This design was run with modified .lib files in place of the original ASAP7 PDK's. Gate delays, capacitances and power were changed (see the excerpt below), so these are not the results of the original ASAP7. The PDK's .lef, .gds and wire RC files are unchanged.

<file path="config.mk">
export PLATFORM = asap7
export DESIGN_NAME = config_sr_loader_flat
export DESIGN_NICKNAME = d
export VERILOG_FILES = /design/src/rtl/config_sr_loader_if.sv /design/src/rtl/config_sr_loader.sv /design/src/flat_wrapper.sv
export SDC_FILE = /design/constraint.sdc
export NUM_CORES = 1
export LEC_CHECK = 0
export ABC_CLOCK_PERIOD_IN_PS = 310
export BC_NLDM_LIB_FILES = /design/modified/asap7sc7p5t_AO_RVT_FF_nldm_211120.lib /design/modified/asap7sc7p5t_INVBUF_RVT_FF_nldm_220122.lib /design/modified/asap7sc7p5t_OA_RVT_FF_nldm_211120.lib /design/modified/asap7sc7p5t_SIMPLE_RVT_FF_nldm_211120.lib /design/modified/asap7sc7p5t_SEQ_RVT_FF_nldm_220123.lib
export BUFFER_PORTS_ARGS = -buffer_cell BUFx2_ASAP7_75t_R
export CORE_ASPECT_RATIO = 0.9
export CORE_UTILIZATION = 31
export CORNER = BC
export DETAILED_ROUTE_END_ITERATION = 8
export SETUP_SLACK_MARGIN = 50.0
export SLEW_MARGIN = 20
export SYNTH_ARGS = -nofsm -noshare
export SYNTH_HDL_FRONTEND = slang
export SYNTH_SLANG_ARGS = --single-unit
export TNS_END_PERCENT = 30
</file>
<file path="constraint.sdc">
# times in ps, capacitances in fF
create_clock -name CLK -period 310 [get_ports CLK]
set_input_delay 31 -clock CLK [delete_from_list [all_inputs] [get_ports CLK]]
set_output_delay 31 -clock CLK [all_outputs]
set_load 10 [all_outputs]
</file>
<file path="src/rtl/config_sr_loader_if.sv">
// Host-side request/status bundle for the configuration shift-register loader.
// The master drives the request fields; the slave (loader) returns status and readback.
interface config_sr_loader_if #(
  parameter int SIZESRSTAT = 88
);
  logic                  START;
  logic                  TARGET;
  logic [SIZESRSTAT-1:0] WDATA;
  logic                  ABORT;
  logic                  BUSY;
  logic                  DONE;
  logic                  ERR;
  logic [SIZESRSTAT-1:0] RDATA;

  modport master (
    output START, TARGET, WDATA, ABORT,
    input  BUSY, DONE, ERR, RDATA
  );

  modport slave (
    input  START, TARGET, WDATA, ABORT,
    output BUSY, DONE, ERR, RDATA
  );
endinterface

</file>
<file path="src/rtl/config_sr_loader.sv">
// Serial loader for the dual-chain config register: shifts a word in MSB-first and captures the old contents.
// DONE after N+1 cycles; with CFG_SR_VERIFY_EN a second pass checks the write and DONE arrives after 2N+2.
module config_sr_loader #(
  parameter int SIZESRSTAT = 88,
  parameter int SIZESRDYN  = 16,
  parameter int CNTW       = 7
) (
  input  logic              CLK,
  input  logic              RST_N,
  config_sr_loader_if.slave host,
  input  logic              SDO_IN,
  output logic              SELDYN,
  output logic              SELSTAT,
  output logic              SDI
);
  localparam int              PAD    = SIZESRSTAT - SIZESRDYN;
  localparam logic [CNTW-1:0] N_DYN  = CNTW'(SIZESRDYN);
  localparam logic [CNTW-1:0] N_STAT = CNTW'(SIZESRSTAT);

  typedef enum logic [2:0] {IDLE, SHIFT, GAP, VERIFY, FIN} state_t;

  state_t                r_state;
  state_t                w_state_nxt;
  logic                  r_tgt;
  logic [CNTW-1:0]       r_n;
  logic [CNTW-1:0]       r_cnt;
  logic [SIZESRSTAT-1:0] r_sh;
  logic [SIZESRSTAT-1:0] r_rx;
  logic [SIZESRSTAT-1:0] r_rdata;
  logic                  r_seldyn;
  logic                  r_selstat;
  logic                  r_busy;
  logic                  r_done;
  logic                  r_err;
  logic                  w_last;
  logic                  w_tgt;
  logic [SIZESRSTAT-1:0] w_rx_nxt;
  logic [SIZESRSTAT-1:0] w_sh_load;
`ifdef CFG_SR_VERIFY_EN
  logic [SIZESRSTAT-1:0] r_tx;
  logic [SIZESRSTAT-1:0] r_cmp;
  logic [SIZESRSTAT-1:0] w_cmp_nxt;
  logic [SIZESRSTAT-1:0] w_tx_al;
`endif

  assign w_last   = (r_cnt == r_n - 1'b1);
  assign w_tgt    = (r_state == IDLE) ? host.TARGET : r_tgt;
  assign w_rx_nxt = {r_rx[SIZESRSTAT-2:0], SDO_IN};
  // Dynamic words are left-aligned so SDI is always the shifter MSB.
  assign w_sh_load = host.TARGET ? host.WDATA
                                 : {host.WDATA[SIZESRDYN-1:0], {PAD{1'b0}}};
`ifdef CFG_SR_VERIFY_EN
  assign w_cmp_nxt = {r_cmp[SIZESRSTAT-2:0], SDO_IN};
  assign w_tx_al   = r_tgt ? r_tx : {r_tx[SIZESRDYN-1:0], {PAD{1'b0}}};
`endif

  always_ff @(posedge CLK or negedge RST_N) begin
    if (!RST_N) r_state <= IDLE;
    else        r_state <= w_state_nxt;
  end

  always_comb begin
    w_state_nxt = r_state;
    case (r_state)
      IDLE:   if (host.START) w_state_nxt = SHIFT;
      SHIFT: begin
        if (host.ABORT) w_state_nxt = FIN;
`ifdef CFG_SR_VERIFY_EN
        else if (w_last) w_state_nxt = GAP;
      end
      GAP:    w_state_nxt = host.ABORT ? FIN : VERIFY;
      VERIFY: if (host.ABORT || w_last) w_state_nxt = FIN;
`else
        else if (w_last) w_state_nxt = FIN;
      end
`endif
      FIN:     w_state_nxt = IDLE;
      default: w_state_nxt = IDLE;
    endcase
  end

  always_ff @(posedge CLK or negedge RST_N) begin
    if (!RST_N) begin
      r_tgt     <= 1'b0;
      r_n       <= '0;
      r_cnt     <= '0;
      r_sh      <= '0;
      r_rx      <= '0;
      r_rdata   <= '0;
      r_seldyn  <= 1'b0;
      r_selstat <= 1'b0;
      r_busy    <= 1'b0;
      r_done    <= 1'b0;
      r_err     <= 1'b0;
`ifdef CFG_SR_VERIFY_EN
      r_tx      <= '0;
      r_cmp     <= '0;
`endif
    end else begin
      r_seldyn  <= 1'b0;
      r_selstat <= 1'b0;
      if (w_state_nxt == SHIFT || w_state_nxt == VERIFY) begin
        r_seldyn  <= ~w_tgt;
        r_selstat <= w_tgt;
      end
      r_busy <= (w_state_nxt != IDLE);
      r_done <= (w_state_nxt == FIN);
      case (r_state)
        IDLE: if (host.START) begin
          r_tgt <= host.TARGET;
          r_n   <= host.TARGET ? N_STAT : N_DYN;
          r_cnt <= '0;
          r_sh  <= w_sh_load;
          r_rx  <= '0;
          r_err <= 1'b0;
`ifdef CFG_SR_VERIFY_EN
          r_tx  <= host.TARGET ? host.WDATA
                               : {{PAD{1'b0}}, host.WDATA[SIZESRDYN-1:0]};
`endif
        end
        SHIFT: begin
          r_rx  <= w_rx_nxt;
          r_sh  <= r_sh << 1;
          r_cnt <= (w_state_nxt == SHIFT) ? r_cnt + 1'b1 : '0;
          if (w_state_nxt == FIN) begin
            r_rdata <= w_rx_nxt;
            r_err   <= host.ABORT;
          end
        end
`ifdef CFG_SR_VERIFY_EN
        GAP: begin
          r_sh  <= w_tx_al;
          r_cmp <= '0;
          if (host.ABORT) begin
            r_rdata <= r_rx;
            r_err   <= 1'b1;
          end
        end
        VERIFY: begin
          r_cmp <= w_cmp_nxt;
          r_sh  <= r_sh << 1;
          r_cnt <= (w_state_nxt == VERIFY) ? r_cnt + 1'b1 : '0;
          if (w_state_nxt == FIN) begin
            r_rdata <= r_rx;
            r_err   <= host.ABORT || (w_cmp_nxt != r_tx);
          end
        end
`endif
        default: ;
      endcase
      // An aborted word must not leave a stale bit on SDI.
      if (w_state_nxt == FIN) r_sh <= '0;
    end
  end

  assign SELDYN     = r_seldyn;
  assign SELSTAT    = r_selstat;
  assign SDI        = r_sh[SIZESRSTAT-1];
  assign host.BUSY  = r_busy;
  assign host.DONE  = r_done;
  assign host.ERR   = r_err;
  assign host.RDATA = r_rdata;
endmodule

</file>
<file path="src/flat_wrapper.sv">
// flat-port wrapper written by rule: the top's interface ports become plain ports
module config_sr_loader_flat 
#(
  parameter int SIZESRSTAT = 88,
  parameter int SIZESRDYN  = 16,
  parameter int CNTW       = 7
)
  (CLK, RST_N, SDO_IN, SELDYN, SELSTAT, SDI, host_START, host_TARGET, host_WDATA, host_ABORT, host_BUSY, host_DONE, host_ERR, host_RDATA);
  config_sr_loader_if #(.SIZESRSTAT(SIZESRSTAT)) host_i ();
  input  logic CLK;
  input  logic RST_N;
  input  logic SDO_IN;
  output logic SELDYN;
  output logic SELSTAT;
  output logic SDI;
  input wire logic [$bits(host_i.START)-1:0] host_START;
  input wire logic [$bits(host_i.TARGET)-1:0] host_TARGET;
  input wire logic [$bits(host_i.WDATA)-1:0] host_WDATA;
  input wire logic [$bits(host_i.ABORT)-1:0] host_ABORT;
  output wire logic [$bits(host_i.BUSY)-1:0] host_BUSY;
  output wire logic [$bits(host_i.DONE)-1:0] host_DONE;
  output wire logic [$bits(host_i.ERR)-1:0] host_ERR;
  output wire logic [$bits(host_i.RDATA)-1:0] host_RDATA;
  assign host_i.START = host_START;
  assign host_i.TARGET = host_TARGET;
  assign host_i.WDATA = host_WDATA;
  assign host_i.ABORT = host_ABORT;
  assign host_BUSY = host_i.BUSY;
  assign host_DONE = host_i.DONE;
  assign host_ERR = host_i.ERR;
  assign host_RDATA = host_i.RDATA;
  config_sr_loader #(.SIZESRSTAT(SIZESRSTAT), .SIZESRDYN(SIZESRDYN), .CNTW(CNTW)) u_core (.CLK(CLK), .RST_N(RST_N), .host(host_i), .SDO_IN(SDO_IN), .SELDYN(SELDYN), .SELSTAT(SELSTAT), .SDI(SDI));
endmodule
</file>
<file path="asap7_excerpts/config.mk">
# From asap7/config.mk (excerpt)
# A value set with ?= is a default, which the design's own settings replace.
export DONT_USE_CELLS          = *x1p*_ASAP7* *xp*_ASAP7*
export DONT_USE_CELLS          += SDF* ICG*
export PLACE_DENSITY ?= 0.60
export MIN_ROUTING_LAYER       ?= M2
export MIN_CLK_ROUTING_LAYER   ?= M4
export MAX_ROUTING_LAYER       ?= M7
</file>
<file path="asap7_excerpts/tech.lef">
# From asap7/lef/asap7_tech_1x_201209.lef (excerpt)
LAYER M1
  TYPE ROUTING ;
  DIRECTION VERTICAL ;
  PITCH 0.036 ;
  WIDTH 0.018 ;
END M1
LAYER M2
  TYPE ROUTING ;
  DIRECTION HORIZONTAL ;
  WIDTH 0.018 ;
  PITCH 0.045 0.036 ;
END M2
LAYER M3
  TYPE ROUTING ;
  DIRECTION VERTICAL ;
  PITCH 0.036 ;
  WIDTH 0.018 ;
END M3
LAYER M4
  TYPE ROUTING ;
  DIRECTION HORIZONTAL ;
  PITCH 0.048 ;
  WIDTH 0.024 ;
END M4
LAYER M5
  TYPE ROUTING ;
  DIRECTION VERTICAL ;
  PITCH 0.048 ;
  WIDTH 0.024 ;
END M5
LAYER M6
  TYPE ROUTING ;
  DIRECTION HORIZONTAL ;
  PITCH 0.064 ;
  WIDTH 0.032 ;
END M6
LAYER M7
  TYPE ROUTING ;
  DIRECTION VERTICAL ;
  PITCH 0.064 ;
  WIDTH 0.032 ;
  TYPE ROUTING ;
  DIRECTION VERTICAL ;
END M7
# From asap7/lef/asap7sc7p5t_28_R_1x_220121a.lef (excerpt)
SITE asap7sc7p5t
  CLASS CORE ;
  SIZE 0.054 BY 0.270 ;
END asap7sc7p5t
</file>
<file path="asap7_excerpts/setRC.tcl">
# From asap7/setRC.tcl (excerpt)
# Resistance in kohm and capacitance in fF, per um of wire. Final timing uses extracted values instead.
set_layer_rc -layer M2 -resistance 4.62311E-02 -capacitance 1.84542E-01
set_layer_rc -layer M3 -resistance 3.63251E-02 -capacitance 1.53955E-01
set_layer_rc -layer M4 -resistance 2.03083E-02 -capacitance 1.89434E-01
set_layer_rc -layer M5 -resistance 1.93005E-02 -capacitance 1.71593E-01
set_layer_rc -layer M6 -resistance 1.18619E-02 -capacitance 1.76146E-01
set_layer_rc -layer M7 -resistance 1.25311E-02 -capacitance 1.47030E-01
set_wire_rc -signal -resistance 3.23151E-02 -capacitance 1.73323E-01
set_wire_rc -clock -resistance 5.13971E-02 -capacitance 1.44549E-01
</file>
<file path="asap7_excerpts/modified/cells.lib">
/* modified .lib: these are not the original PDK's values */
/* An excerpt, not the whole library; the values are the modified ones that the flow read. It holds,
   for a selection of cell families, the type with the most instances after synthesis (run 1). It
   also covers part of the worst setup path after layout (run 1). Delay tables are given for some
   arcs of that path, cut to the rows and columns near its slews and loads. Of an arc's conditions,
   only those that set its delay on the path are kept. Further tables are examples, with their first
   few index points only. Units and nominal conditions, the same in each file, are given once. Other
   cells, attributes and tables are omitted. */
/* /design/modified/asap7sc7p5t_AO_RVT_FF_nldm_211120.lib (modified) */
library (asap7sc7p5t_AO_RVT_FF_nldm_211120) {
  delay_model : table_lookup;
  capacitive_load_unit (1,ff);
  leakage_power_unit : "1pW";
  time_unit : "1ps";
  voltage_unit : "1V";
  input_threshold_pct_fall : 50;
  input_threshold_pct_rise : 50;
  nom_voltage : 0.77;
  output_threshold_pct_fall : 50;
  output_threshold_pct_rise : 50;
  slew_lower_threshold_pct_fall : 10;
  slew_lower_threshold_pct_rise : 10;
  slew_upper_threshold_pct_fall : 90;
  slew_upper_threshold_pct_rise : 90;
  lu_table_template (delay_template_7x7_x1) {
    variable_1 : input_net_transition;
    variable_2 : total_output_net_capacitance;
  }
  power_lut_template (power_template_7x7_x1) {
    variable_1 : input_transition_time;
    variable_2 : total_output_net_capacitance;
  }
  cell (AO221x1_ASAP7_75t_R) {
    area : 0.1458;
    pin (Y) {
      direction : output;
      function : "(A1 * A2) + (B1 * B2) + (C)";
      timing () {
        related_pin : "C";
        timing_sense : positive_unate;
        timing_type : combinational;
        when : "(A1 * !A2 * !B1 * !B2)";
        cell_rise (delay_template_7x7_x1) {
          index_1 ("20, 40, 80");
          index_2 ("0.72, 1.44");
          values ( \
            "22.1889, 24.9569", \
            "27.1131, 29.9624", \
            "33.594, 36.5917" \
          );
        }
      }
    }
    pin (A1) {
      direction : input;
      capacitance : 0.624034;
    }
    pin (A2) {
      direction : input;
      capacitance : 0.583352;
    }
    pin (B1) {
      direction : input;
      capacitance : 0.678818;
    }
    pin (B2) {
      direction : input;
      capacitance : 0.639727;
    }
    pin (C) {
      direction : input;
      capacitance : 0.63595;
    }
  }
  cell (AOI21x1_ASAP7_75t_R) {
    area : 0.11664;
    leakage_power () {
      value : 67.0579;
    }
    pin (Y) {
      direction : output;
      function : "(!A1 * !B) + (!A2 * !B)";
      internal_power () {
        related_pin : "B";
        when : "(!A1 * !A2)";
        rise_power (power_template_7x7_x1) {
          index_1 ("5, 10, 20");
          index_2 ("0.36, 0.72, 1.44");
          values ( \
            "0.305312, 0.309807, 0.314479", \
            "0.300174, 0.302668, 0.307067", \
            "0.304164, 0.305056, 0.306657" \
          );
        }
      }
    }
    pin (A1) {
      direction : input;
      capacitance : 1.47535;
    }
    pin (A2) {
      direction : input;
      capacitance : 1.29683;
    }
    pin (B) {
      direction : input;
      capacitance : 1.47753;
    }
  }
}
/* /design/modified/asap7sc7p5t_INVBUF_RVT_FF_nldm_220122.lib (modified) */
library (asap7sc7p5t_INVBUF_RVT_FF_nldm_211120) {
  lu_table_template (delay_template_7x7_x1) {
    variable_1 : input_net_transition;
    variable_2 : total_output_net_capacitance;
  }
  cell (BUFx12f_ASAP7_75t_R) {
    area : 0.26244;
    pin (Y) {
      direction : output;
      function : "A";
      timing () {
        related_pin : "A";
        timing_sense : positive_unate;
        timing_type : combinational;
        cell_fall (delay_template_7x7_x1) {
          index_1 ("20, 40");
          index_2 ("23.04, 46.08, 92.16");
          values ( \
            "19.2066, 23.8296, 32.5646", \
            "23.2541, 27.9576, 36.7585" \
          );
        }
      }
    }
    pin (A) {
      direction : input;
      capacitance : 2.47166;
    }
  }
  cell (BUFx2_ASAP7_75t_R) {
    area : 0.0729;
    leakage_power () {
      value : 120.03;
    }
    pin (Y) {
      direction : output;
      function : "A";
    }
    pin (A) {
      direction : input;
      capacitance : 0.54819;
    }
  }
  cell (INVx1_ASAP7_75t_R) {
    area : 0.04374;
    leakage_power () {
      value : 23.1575;
    }
    pin (Y) {
      direction : output;
      function : "!A";
    }
    pin (A) {
      direction : input;
      capacitance : 0.615344;
    }
  }
  cell (INVx2_ASAP7_75t_R) {
    area : 0.05832;
    pin (Y) {
      direction : output;
      function : "!A";
      timing () {
        related_pin : "A";
        timing_sense : negative_unate;
        timing_type : combinational;
        cell_fall (delay_template_7x7_x1) {
          index_1 ("20, 40, 80");
          index_2 ("2.88, 5.76");
          values ( \
            "13.2916, 19.1039", \
            "17.0475, 24.8081", \
            "21.5314, 31.8458" \
          );
        }
      }
    }
    pin (A) {
      direction : input;
      capacitance : 1.1884;
    }
  }
}
/* /design/modified/asap7sc7p5t_OA_RVT_FF_nldm_211120.lib (modified) */
library (asap7sc7p5t_OA_RVT_FF_nldm_211120) {
  lu_table_template (delay_template_7x7_x1) {
    variable_1 : input_net_transition;
    variable_2 : total_output_net_capacitance;
  }
  power_lut_template (power_template_7x7_x1) {
    variable_1 : input_transition_time;
    variable_2 : total_output_net_capacitance;
  }
  cell (OAI21x1_ASAP7_75t_R) {
    area : 0.11664;
    leakage_power () {
      value : 132.783;
    }
    pin (Y) {
      direction : output;
      function : "(!A1 * !A2) + (!B)";
      timing () {
        related_pin : "B";
        timing_sense : negative_unate;
        timing_type : combinational;
        when : "(!A1 * A2)";
        cell_fall (delay_template_7x7_x1) {
          index_1 ("5, 10, 20");
          index_2 ("0.72, 1.44, 2.88");
          values ( \
            "9.04519, 11.2066, 15.3566", \
            "10.9756, 13.2078, 17.3398", \
            "13.6346, 16.5518, 21.4791" \
          );
        }
      }
      internal_power () {
        related_pin : "B";
        when : "(!A1 * A2)";
        rise_power (power_template_7x7_x1) {
          index_1 ("5, 10, 20");
          index_2 ("0.72, 1.44, 2.88");
          values ( \
            "0.291415, 0.29705, 0.304887", \
            "0.284664, 0.288064, 0.295249", \
            "0.284745, 0.287325, 0.290014" \
          );
        }
      }
    }
    pin (A1) {
      direction : input;
      capacitance : 1.05333;
    }
    pin (A2) {
      direction : input;
      capacitance : 0.917082;
    }
    pin (B) {
      direction : input;
      capacitance : 1.17206;
    }
  }
}
/* /design/modified/asap7sc7p5t_SIMPLE_RVT_FF_nldm_211120.lib (modified) */
library (asap7sc7p5t_SIMPLE_RVT_FF_nldm_250407) {
  lu_table_template (delay_template_7x7) {
    variable_1 : input_net_transition;
    variable_2 : total_output_net_capacitance;
  }
  cell (AND3x1_ASAP7_75t_R) {
    area : 0.08748;
    cell_leakage_power : 55.4548;
    leakage_power () {
      value : 55.4548;
    }
    pin (Y) {
      direction : output;
      function : "(A * B * C)";
      timing () {
        related_pin : "A";
        timing_sense : positive_unate;
        timing_type : combinational;
        cell_rise (delay_template_7x7) {
          index_1 ("5, 10, 20");
          index_2 ("0.72, 1.44");
          values ( \
            "21.0051, 24.4189", \
            "22.6796, 26.0745", \
            "25.999, 29.4117" \
          );
        }
      }
    }
    pin (A) {
      direction : input;
      capacitance : 0.829719;
    }
    pin (B) {
      direction : input;
      capacitance : 0.777808;
    }
    pin (C) {
      direction : input;
      capacitance : 0.81968;
    }
  }
  cell (NAND2x1_ASAP7_75t_R) {
    area : 0.08748;
    cell_leakage_power : 95.6599;
    leakage_power () {
      value : 95.6599;
    }
    pin (Y) {
      direction : output;
      function : "(!A) + (!B)";
      timing () {
        related_pin : "A";
        timing_sense : negative_unate;
        timing_type : combinational;
        cell_rise (delay_template_7x7) {
          index_1 ("5, 10, 20");
          index_2 ("0.72, 1.44");
          values ( \
            "8.84063, 11.1232", \
            "10.7091, 13.0053", \
            "14.0155, 16.7476" \
          );
        }
      }
    }
    pin (A) {
      direction : input;
      capacitance : 1.32715;
    }
    pin (B) {
      direction : input;
      capacitance : 1.32908;
    }
  }
  cell (NOR2x1_ASAP7_75t_R) {
    area : 0.08748;
    cell_leakage_power : 49.5427;
    leakage_power () {
      value : 49.5427;
    }
    pin (Y) {
      direction : output;
      function : "(!A * !B)";
      timing () {
        related_pin : "A";
        timing_sense : negative_unate;
        timing_type : combinational;
        cell_rise (delay_template_7x7) {
          index_1 ("5, 10, 20");
          index_2 ("0.72, 1.44, 2.88");
          values ( \
            "9.67885, 12.3736, 17.6442", \
            "11.4174, 14.1981, 19.4951", \
            "13.6572, 16.9726, 22.8584" \
          );
        }
      }
    }
    pin (A) {
      direction : input;
      capacitance : 1.35091;
    }
    pin (B) {
      direction : input;
      capacitance : 1.3692;
    }
  }
  cell (OR3x1_ASAP7_75t_R) {
    area : 0.08748;
    cell_leakage_power : 52.4208;
    leakage_power () {
      value : 52.4208;
    }
    pin (Y) {
      direction : output;
      function : "(A) + (B) + (C)";
    }
    pin (A) {
      direction : input;
      capacitance : 0.562178;
    }
    pin (B) {
      direction : input;
      capacitance : 0.527341;
    }
    pin (C) {
      direction : input;
      capacitance : 0.55579;
    }
  }
  cell (OR3x4_ASAP7_75t_R) {
    area : 0.13122;
    pin (Y) {
      direction : output;
      function : "(A) + (B) + (C)";
      timing () {
        related_pin : "A";
        timing_sense : positive_unate;
        timing_type : combinational;
        cell_fall (delay_template_7x7) {
          index_1 ("5, 10, 20");
          index_2 ("5.76, 11.52, 23.04");
          values ( \
            "45.63, 52.5408, 63.7899", \
            "47.2134, 54.1174, 65.3863", \
            "50.7487, 57.6684, 68.9173" \
          );
        }
      }
    }
    pin (A) {
      direction : input;
      capacitance : 0.562824;
    }
    pin (B) {
      direction : input;
      capacitance : 0.527447;
    }
    pin (C) {
      direction : input;
      capacitance : 0.552356;
    }
  }
  cell (TIEHIx1_ASAP7_75t_R) {
    area : 0.04374;
    cell_leakage_power : 0.717822;
    leakage_power () {
      value : 0.717822;
    }
    pin (H) {
      direction : output;
      function : "1";
    }
  }
  cell (XOR2x2_ASAP7_75t_R) {
    area : 0.16038;
    cell_leakage_power : 154.566;
    leakage_power () {
      value : 154.566;
    }
    pin (Y) {
      direction : output;
      function : "(A * !B) + (!A * B)";
      timing () {
        related_pin : "A";
        timing_sense : non_unate;
        timing_type : combinational;
        cell_rise (delay_template_7x7) {
          index_1 ("5, 10, 20");
          index_2 ("1.44, 2.88, 5.76");
          values ( \
            "27.2262, 30.2733, 35.4604", \
            "28.9557, 32.0076, 37.1937", \
            "31.9635, 35.018, 40.2072" \
          );
        }
      }
    }
    pin (A) {
      direction : input;
      capacitance : 1.31449;
    }
    pin (B) {
      direction : input;
      capacitance : 1.4279;
    }
  }
}
/* /design/modified/asap7sc7p5t_SEQ_RVT_FF_nldm_220123.lib (modified) */
library (asap7sc7p5t_SEQ_RVT_FF_nldm_220123) {
  lu_table_template (delay_template_7x7) {
    variable_1 : input_net_transition;
    variable_2 : total_output_net_capacitance;
  }
  power_lut_template (passive_power_template_7x1) {
    variable_1 : input_transition_time;
  }
  cell (DFFASRHQNx1_ASAP7_75t_R) {
    area : 0.37908;
    leakage_power () {
      value : 219.272;
    }
    pin (QN) {
      direction : output;
      function : "IQN";
      timing () {
        related_pin : "CLK";
        timing_sense : non_unate;
        timing_type : rising_edge;
        cell_rise (delay_template_7x7) {
          index_1 ("10, 20, 40");
          index_2 ("1.44, 2.88, 5.76");
          values ( \
            "42.841, 48.7901, 58.6596", \
            "45.6034, 51.5519, 61.4245", \
            "49.6086, 55.5588, 65.4307" \
          );
        }
      }
    }
    pin (CLK) {
      direction : input;
      capacitance : 0.523278;
      internal_power () {
        when : "(!D * !RESETN * !SETN * !QN)";
        rise_power (passive_power_template_7x1) {
          index_1 ("5, 10");
          values ( \
            "0.337845, 0.332957" \
          );
        }
      }
    }
    pin (D) {
      direction : input;
      capacitance : 0.648366;
    }
    pin (RESETN) {
      direction : input;
      capacitance : 0.835025;
    }
    pin (SETN) {
      direction : input;
      capacitance : 1.21104;
    }
    ff (IQN,IQNN) {
      clear : "!SETN";
      clocked_on : "CLK";
      next_state : "!D";
      preset : "!RESETN";
    }
  }
}
</file>
(results with the modified .lib)
The excerpt's cells in the synthesized netlist (run 1)
Instances and area: DFFASRHQNx1 (number 278, area 105.384 um^2); AOI21x1 (number 176, area 20.529 um^2); OAI21x1 (number 160, area 18.662 um^2); INVx1 (number 119, area 5.205 um^2); BUFx2 (number 116, area 8.456 um^2); OR3x1 (number 94, area 8.223 um^2); AO221x1 (number 71, area 10.352 um^2); NOR2x1 (number 22, area 1.925 um^2); NAND2x1 (number 10, area 0.875 um^2); AND3x1 (number 5, area 0.437 um^2); XOR2x2 (number 1, area 0.160 um^2); TIEHIx1 (number 1, area 0.044 um^2); types not in the excerpt (12) (number 169, area 17.029 um^2); all cells (number 1222, area 197.282 um^2).

Slew, load and delay along the final worst setup path (run 1)
With extracted wires. A load is pins plus wire; the timer also models wire resistance, so a delay can differ from the table's value at that load.

Path kind: flip-flop to flip-flop. Launch clock arrival: 55.2 ps.

Arcs: DFFASRHQNx1 (arc CLK->QN, transitions rise->rise, wire delay to the input 0.0 ps, slew at the input 11.2 ps, load capacitance 2.41 fF, cell delay 47.1 ps); INVx2 (arc A->Y, transitions rise->fall, wire delay to the input 0.2 ps, slew at the input 25.3 ps, load capacitance 2.94 fF, cell delay 14.3 ps); BUFx3 (arc A->Y, transitions fall->fall, wire delay to the input 0.1 ps, slew at the input 17.9 ps, load capacitance 1.45 fF, cell delay 14.4 ps); OR3x4 (arc A->Y, transitions fall->fall, wire delay to the input 0.2 ps, slew at the input 5.5 ps, load capacitance 7.33 fF, cell delay 46.7 ps); BUFx12f (arc A->Y, transitions fall->fall, wire delay to the input 2.7 ps, slew at the input 28.4 ps, load capacitance 70.80 fF, cell delay 17.8 ps); AOI21x1 (arc B->Y, transitions fall->rise, wire delay to the input 54.1 ps, slew at the input 170.8 ps, load capacitance 1.93 fF, cell delay 42.3 ps); AO221x1 (arc C->Y, transitions rise->rise, wire delay to the input 0.4 ps, slew at the input 52.5 ps, load capacitance 1.19 fF, cell delay 31.0 ps); OAI21x1 (arc B->Y, transitions rise->fall, wire delay to the input 0.0 ps, slew at the input 18.1 ps, load capacitance 0.77 fF, cell delay 13.3 ps).

Arrival time: 340.0 ps. Data required time: 360.0 ps. Path slack: 20.0 ps.

(results with the modified .lib)
==> results of run 1 <==
## per-stage QoR
step | power (uW) | setup WS (ps) | util | instances | hold WS, ps
finish | 5930 | 20.0 | 0.373 | 1886 | 4.00
global route | 6110 | 47.3 | 0.373 | 1886 | 3.36
CTS | 5940 | 50.9 | 0.370 | 1870 | 2.69
detailed placement | 4830 | 31.8 | 0.358 | 1825 | 41.1
global placement | 4800 | 35.5 | 0.358 | 1825 | 40.6
floorplan | 4290 | 48.9 | - | 1499 | 13.8
## cells by family (layout without fill, tap and decap cells)
logic type | after synthesis | in the layout | share of synthesized area
AO/OA/AOI/OAI | 557 | 557 | 0.328
other | 1 | 278 | 0.000222
buffers and inverters | 243 | 409 | 0.0728
XOR/XNOR | 1 | 1 | 0.000813
flip-flops | 278 | 278 | 0.534
AND/OR/NAND/NOR | 142 | 142 | 0.0636
## cells in the mapped netlist (all sizes together)
cell / count / area share
AND2: 2 / 0.00089
OA21: 94 / 0.049
OA211: 3 / 0.0018
OR2: 2 / 0.00089
XOR2: 1 / 0.00081
OR3: 94 / 0.042
AO21: 34 / 0.015
AO32: 17 / 0.010
INV: 119 / 0.026
OAI21: 160 / 0.095
BUF: 124 / 0.046
AO221: 71 / 0.052
AND4: 3 / 0.0016
NOR2: 22 / 0.0098
NAND2: 10 / 0.0044
OR5: 1 / 0.00059
TIEHI: 1 / 0.00022
AOI21: 176 / 0.10
DFFASRHQN: 278 / 0.53
AOI221: 1 / 0.0010
AND3: 5 / 0.0022
OR4: 3 / 0.0016
OAI22: 1 / 0.00074
## worst min-delay path: stages
cell and delay [ps]:
BUFx2 9, BUFx2 12, OA21x2 23
## metal layers
layer	global-route usage	vias up	share of wire
M4	0.0184	119	0.092
M7	0	-	0
M1	-	4872	-
M2	0.169	7941	0.40
M3	0.133	814	0.48
M6	0	0	0
M5	0.0116	0	0.027
## worst max path at each step
stage	end	slack (ps)	startpoint	cells past startpoint
6_report	u_core.r_sh[71]$_DFFE_PN0P_	20	u_core.r_state[0]$_DFF_PN0_	7
3_5_place_dp	u_core.host.RDATA[40]$_DFFE_PN0P_	32	u_core.r_cnt[0]$_DFFE_PN0P_	6
2_1_floorplan	u_core.host.RDATA[10]$_DFFE_PN0P_	49	u_core.host.DONE$_DFF_PN0_	7
3_3_place_gp	u_core.host.RDATA[50]$_DFFE_PN0P_	36	u_core.r_cnt[0]$_DFFE_PN0P_	6
5_1_grt	u_core.r_sh[71]$_DFFE_PN0P_	47	u_core.r_state[0]$_DFF_PN0_	7
4_1_cts	u_core.r_sh[19]$_DFFE_PN0P_	51	u_core.r_cnt[6]$_DFFE_PN0P_	6
## power groups by stage
stage	sequential, uW	clock [uW]	combinational [uW]
final	2190	1100	2640
after global routing	2220	1150	2740
after CTS	2200	1110	2630
after detailed placement	2230	0	2600
after global placement	2220	0	2580
after floorplan	2150	0	2140
## timing repair
item                       in CTS  in global routing
cloned                          1                  1
pin swaps                       4                 14
resized for setup               8                 11
hold buffers                    5                  0
hold endpoints to repair       52                  0
setup buffers                  11                 15
setup endpoints to repair     150                139
## flip-flops by register name, indices dropped and copies added (netlist names), 2 cells and up
register	cells
u_core.r_rx	87
u_core.host.RDATA	88
u_core.r_n	2
u_core.r_cnt	7
u_core.r_sh	88
## cell type report
cell class              count  share of cell area
flip-flops and latches    278               0.448
inverters                 119              0.0224
well taps                 221              0.0274
clock buffers              20              0.0238
tie cells                 278              0.0517
repair buffers            262              0.0929
multi-input cells         700               0.331
clock inverters             8             0.00279
==> impl_results.md, run 1 <==
- Outcome: finished, final reports clean
- Final Instance Area: 235 um^2
- Slew of the pin with the lowest slew margin: 212 ps
- Commonest non-fill, non-tap cells in the layout: 278 x DFFASRHQNx1, 278 x TIEHIx1, 192 x BUFx2, 176 x AOI21x1, 160 x OAI21x1
- Clock Pin Slew Worst Setup and Hold Paths: 14 ps
- Worst reg-to-reg path cell count: 7
- FF+latch count, synth: ~280
- Vias after detailed routing: 13700
- HPWL after detailed placement: ~2800 um
- Final period utilization: 0.936
- Fin. max-slew vios: 0
- Endpoints failing hold: 0
- DIE AREA: 741 um^2
- Seq/Total Area, Yosys: 0.534
- Unrepaired setup endpoints after global routing: yes
- Drt initial violations: 384
- H-tree depth: 1
- Area after DPL: between 200 and 250 um^2
- Area grow syn2layout: 19.2%
- Layout fillers: around 3100
- Share of layout cells above drive strength 1: 0.240
- Wl on M2: 1710 um
- Setup slack, reg-to-reg: 20 ps
- Area of the multi-input gates: 77.9 um^2
- Delay-heaviest family, CP: compound AO/OA/AOI/OAI gates
- Die X: between 20 and 30 um
- Setup Skew: between 5 and 6 ps
- Initial Util: 0.313
- DRC: 0
- Yosys warns: 1
- Tmin final: 290 ps
- DRT Wirelength: 4280 um
- Setup TNS Final: 0 ps
- Critical path buffer and inverter count: 3
- Row count: 88
- Sw frac: 0.455
- Via/cell ratio: approximately 7.3
- WL M4: a little under 400 um
- Sw power: 2700 uW
- Clk buf depth: 3
- Worst path cell trace: INVx2 -> BUFx3 -> OR3x4 -> BUFx12f -> AOI21x1 -> AO221x1 -> OAI21x1
- Mean Syn Cell Area: about 0.16 um^2
- Setup violators final: 0
- Library cells used by synthesis: 24
- Clock buffer count from CTS: 17
- Cell Pwr Density: about 25000 nW/um^2
- M3 Wirelength: 2060 um
- Worst setup SP type: register
- FF-to-FF Start: u_core.r_state[0]$_DFF_PN0_
- GRT Overall Usage: 0.0679
- Global-route wire length before repair: 6710 um
- Worst hold stages: 3
- P_leak: 0.114 uW
- Slowest-stage cell, CP: DFFASRHQNx1
- Max rail drop VDD: around 12000 uV
- Clock power frac: 0.185
- Fmax: roughly 3400 MHz
- WS Path Type: register to register
- Max Cap Viol: 0
- Ant diodes: 0
- Syn Std Cell Area: 197 um^2
- CTS tree: built
- Slew headroom: 0.337
- Later-pin clock latency in the skew report: 57 ps
- Clock root cell: BUFx8
- Vias in the first global route: 12500
- Reg2reg end: u_core.r_sh[71]$_DFFE_PN0P_
- Gr ovfl total: 0
- Post-Synthesis Cells: 1222
- Nets: 1750
- I/O pins: 188
- Routed len/inst: 2.27 um
- Flop pwr share: 0.369
- Hold crit path type: primary input to register
- TritonCTS sink count: 278
- Internal: between 3000 and 4000 uW
- Sequential cell area: approximately 110 um^2
- Max FO, Critical Path: 64
- Die Ht: around 26 um
- Drt pass-1 iters: 4
- Input/output buffers: approximately 190
- Largest net degree at the start of global routing: 89
- Crit-path max cell delay: about 47 ps
- HP Start: SDO_IN
- Post-route ant nets: 0
- CP endpoint kind: register
- CP arrival: 340 ps
- Combinational fraction of design power: 0.446
- Core area: 630 um^2
- Routability cong.: 0.546
- Worst-case hold path end point: u_core.host.RDATA[0]$_DFFE_PN0P_
- Req. time, crit path: 360 ps
Power figures use the tool's default switching activity.
==> run 2, diff against run 1 <==
==> constraint.sdc (replaced) <==
# times in ps, capacitances in fF
create_clock -name CLK -period 310 [get_ports CLK]
set_input_delay 31 -clock CLK [delete_from_list [all_inputs] [get_ports CLK]]
set_output_delay 31 -clock CLK [all_outputs]
set_load 1 [all_outputs]
(results with the modified .lib)
==> impl_results.md, run 2 (synthesized netlist as in run 1, its figures left out) <==
- Clock buffer count from CTS: 17 (unchanged)
- Internal: 3180 uW (-1.5%)
- Reg2reg end: u_core.host.RDATA[0]$_DFFE_PN0P_
- TritonCTS sink count: 278 (unchanged)
- Via/cell ratio: 7.20 (-1.3%)
- DRT Wirelength: 4290 um (+0.23%)
- DRC: 0 (unchanged)
- Endpoints failing hold: 0 (unchanged)
- Sw frac: 0.375 (-0.0798)
- Req. time, crit path: 351 ps (-9 ps)
- Max Cap Viol: 0 (unchanged)
- Hold crit path type: primary input to register
- Routed len/inst: 2.27 um (about the same)
- Worst setup SP type: register
- Drt pass-1 iters: 4 (unchanged)
- Final Core Density: 0.374 (+0.000417)
- Row count: 88 (unchanged)
- Crit path launch: u_core.r_cnt[0]$_DFFE_PN0P_
- Later-pin clock latency in the skew report: 60 ps (+2 ps)
- Max FO, Critical Path: 88 (+38%)
- Fin. max-slew vios: 0 (unchanged)
- Layout fillers: 2989 (-2.0%)
- Setup TNS Final: 0 ps (unchanged)
- P_leak: 0.114 uW (+0.54%)
- Tmin final: 262 ps (-28.5 ps)
- I/O pins: 188 (unchanged)
- Vias in the first global route: 12300 (-1.0%)
- Vias after detailed routing: 13600 (-1.1%)
- Area grow syn2layout: 19.4%
- CP arrival: 302 ps (-38 ps)
- Outcome: finished, final reports clean
- Largest net degree at the start of global routing: 89 (unchanged)
- Fmax: 3820 MHz (+11%)
- Gr ovfl total: 0 (unchanged)
- Routability cong.: 0.543 (-0.55%)
- Nets: 1752 (+0.11%)
- Die Ht: 25.9 um (unchanged)
- Clock root cell: BUFx8
- Ant diodes: 0 (unchanged)
- H-tree depth: 1 (unchanged)
- Share of layout cells above drive strength 1: 0.241 (+0.000767)
- Final period utilization: 0.844 (-0.0920)
- WS Path Type: register to register
- Sw power: 1910 uW (-29%)
- Unrepaired setup endpoints after global routing: yes
- Post-route ant nets: 0 (unchanged)
- Setup slack, reg-to-reg: 48 ps (+29 ps)
- Flop pwr share: 0.430 (+0.061)
- Input/output buffers: 187 (unchanged)
- Wl on M2: 1750 um (+2.4%)
- CTS tree: built
- Clock power frac: 0.210 (+0.025)
- HPWL after detailed placement: 2800 um (+0.10%)
- Slew of the pin with the lowest slew margin: 179 ps (-33.2 ps)
- Die X: 28.6 um (unchanged)
- HP Start: SDO_IN
- Setup Skew: 7.21 ps (+1.35 ps)
- Commonest non-fill, non-tap cells in the layout: 278 x DFFASRHQNx1, 278 x TIEHIx1, 194 x BUFx2, 176 x AOI21x1, 160 x OAI21x1
- Drt initial violations: 419 (+9.1%)
- Slew headroom: 0.441 (+0.104)
- Cell Pwr Density: 21600 nW/um^2 (-14%)
- M3 Wirelength: 2070 um (+0.73%)
- Initial Util: 0.313 (unchanged)
- Clk buf depth: 3 (unchanged)
- WHS: 3.72 ps (-0.286 ps)
- Clock Pin Slew Worst Setup and Hold Paths: 14 ps (about the same)
- Worst reg-to-reg path cell count: 6 (-1)
- GRT Overall Usage: 0.0673 (-0.000606)
- CP endpoint: u_core.host.RDATA[0]$_DFFE_PN0P_
- Global-route wire length before repair: 6660 um (-0.72%)
- FF-to-FF Start: u_core.r_cnt[0]$_DFFE_PN0P_
- DIE AREA: 741 um^2 (unchanged)
- CP endpoint kind: register
- Setup violators final: 0 (unchanged)
- WL M4: 350 um (-11%)
- Max rail drop VDD: 7500 uV (-37%)
- Core area: 630 um^2 (unchanged)
- Combinational fraction of design power: 0.360 (-0.086)
- Pwr Total: 5090 uW (-14%)
-- run 2: cell types whose count changed in the layout (fill, tap and decap cells not counted), sizes merged --
cell / change
INV: -1
CKINVDC: +1
BUF: +3
-- run 2: what timing repair did --
item | in CTS | in global routing
hold buffers | 6 | 1
gates cloned | 0 | 2
gates resized for setup | 9 | 6
setup buffers | 11 | 16
pin swaps | 6 | 6
setup endpoints to repair | 153 | 158
endpoints found under the hold margin | 49 | 1
-- run 2: worst min-delay path by stage --
stage / depth (start not counted) / endpoint / slack (ps)
after global routing: 3 / u_core.host.RDATA[0]$_DFFE_PN0P_ / 2
after detailed placement: 1 / u_core.r_sh[39]$_DFFE_PN0P_ / 41
after floorplan: 0 / u_core.SELDYN$_DFF_PN0_ / 14
after CTS: 3 / u_core.r_rx[0]$_DFFE_PN0P_ / 2
after global placement: 1 / u_core.r_sh[39]$_DFFE_PN0P_ / 40
final: 3 / u_core.r_rx[0]$_DFFE_PN0P_ / 4
-- run 2: critical path, stage by stage, from the launching register on --
cell and delay, ps:
DFFASRHQNx1 51, OR3x1 34, OR3x1 33, OAI22x1 31, BUFx10 31, OR3x1 26
OA21x2 23
-- run 2: layout make-up --
class	instances	area (um^2)	area share
Clock buffer	21	5.39	0.0229
Clock inverter	8	0.875	0.00371
Inverter	119	5.23	0.0222
Multi-Input combinational cell	700	77.9	0.331
Sequential cell	278	105	0.448
Tap cell	221	6.44	0.0274
Tie cell	278	12.2	0.0516
Timing Repair Buffer	264	22.1	0.0939
-- run 2: metal layers --
metal	track usage	vias to the layer above	part of all wire
M7	0	-	0
M6	0	0	0.00070
M5	0.0107	2	0.026
M4	0.0193	106	0.082
M3	0.132	741	0.48
M2	0.167	7869	0.41
M1	-	4877	-
-- run 2: metrics by stage --
| stage | cell area (um^2) | worst slack (ps) | instances |
|---|---|---|---|
| 5_1_grt | 235 | 43.9 | 1889 |
| 2_1_floorplan | 209 | 54.2 | 1499 |
| 4_1_cts | 233 | 48.9 | 1870 |
| 6_report | 235 | 48.5 | 1889 |
| 3_5_place_dp | 226 | 31.3 | 1824 |
| 3_3_place_gp | 226 | 34.2 | 1824 |
-- run 2: power groups by stage --
stage	Combinational, uW	Sequential [uW]	Clock (uW)
floorplan	1340	2150	0
global placement	1790	2220	0
detailed placement	1800	2220	0
CTS	1830	2190	1090
global route	1940	2220	1130
finish	1830	2190	1070
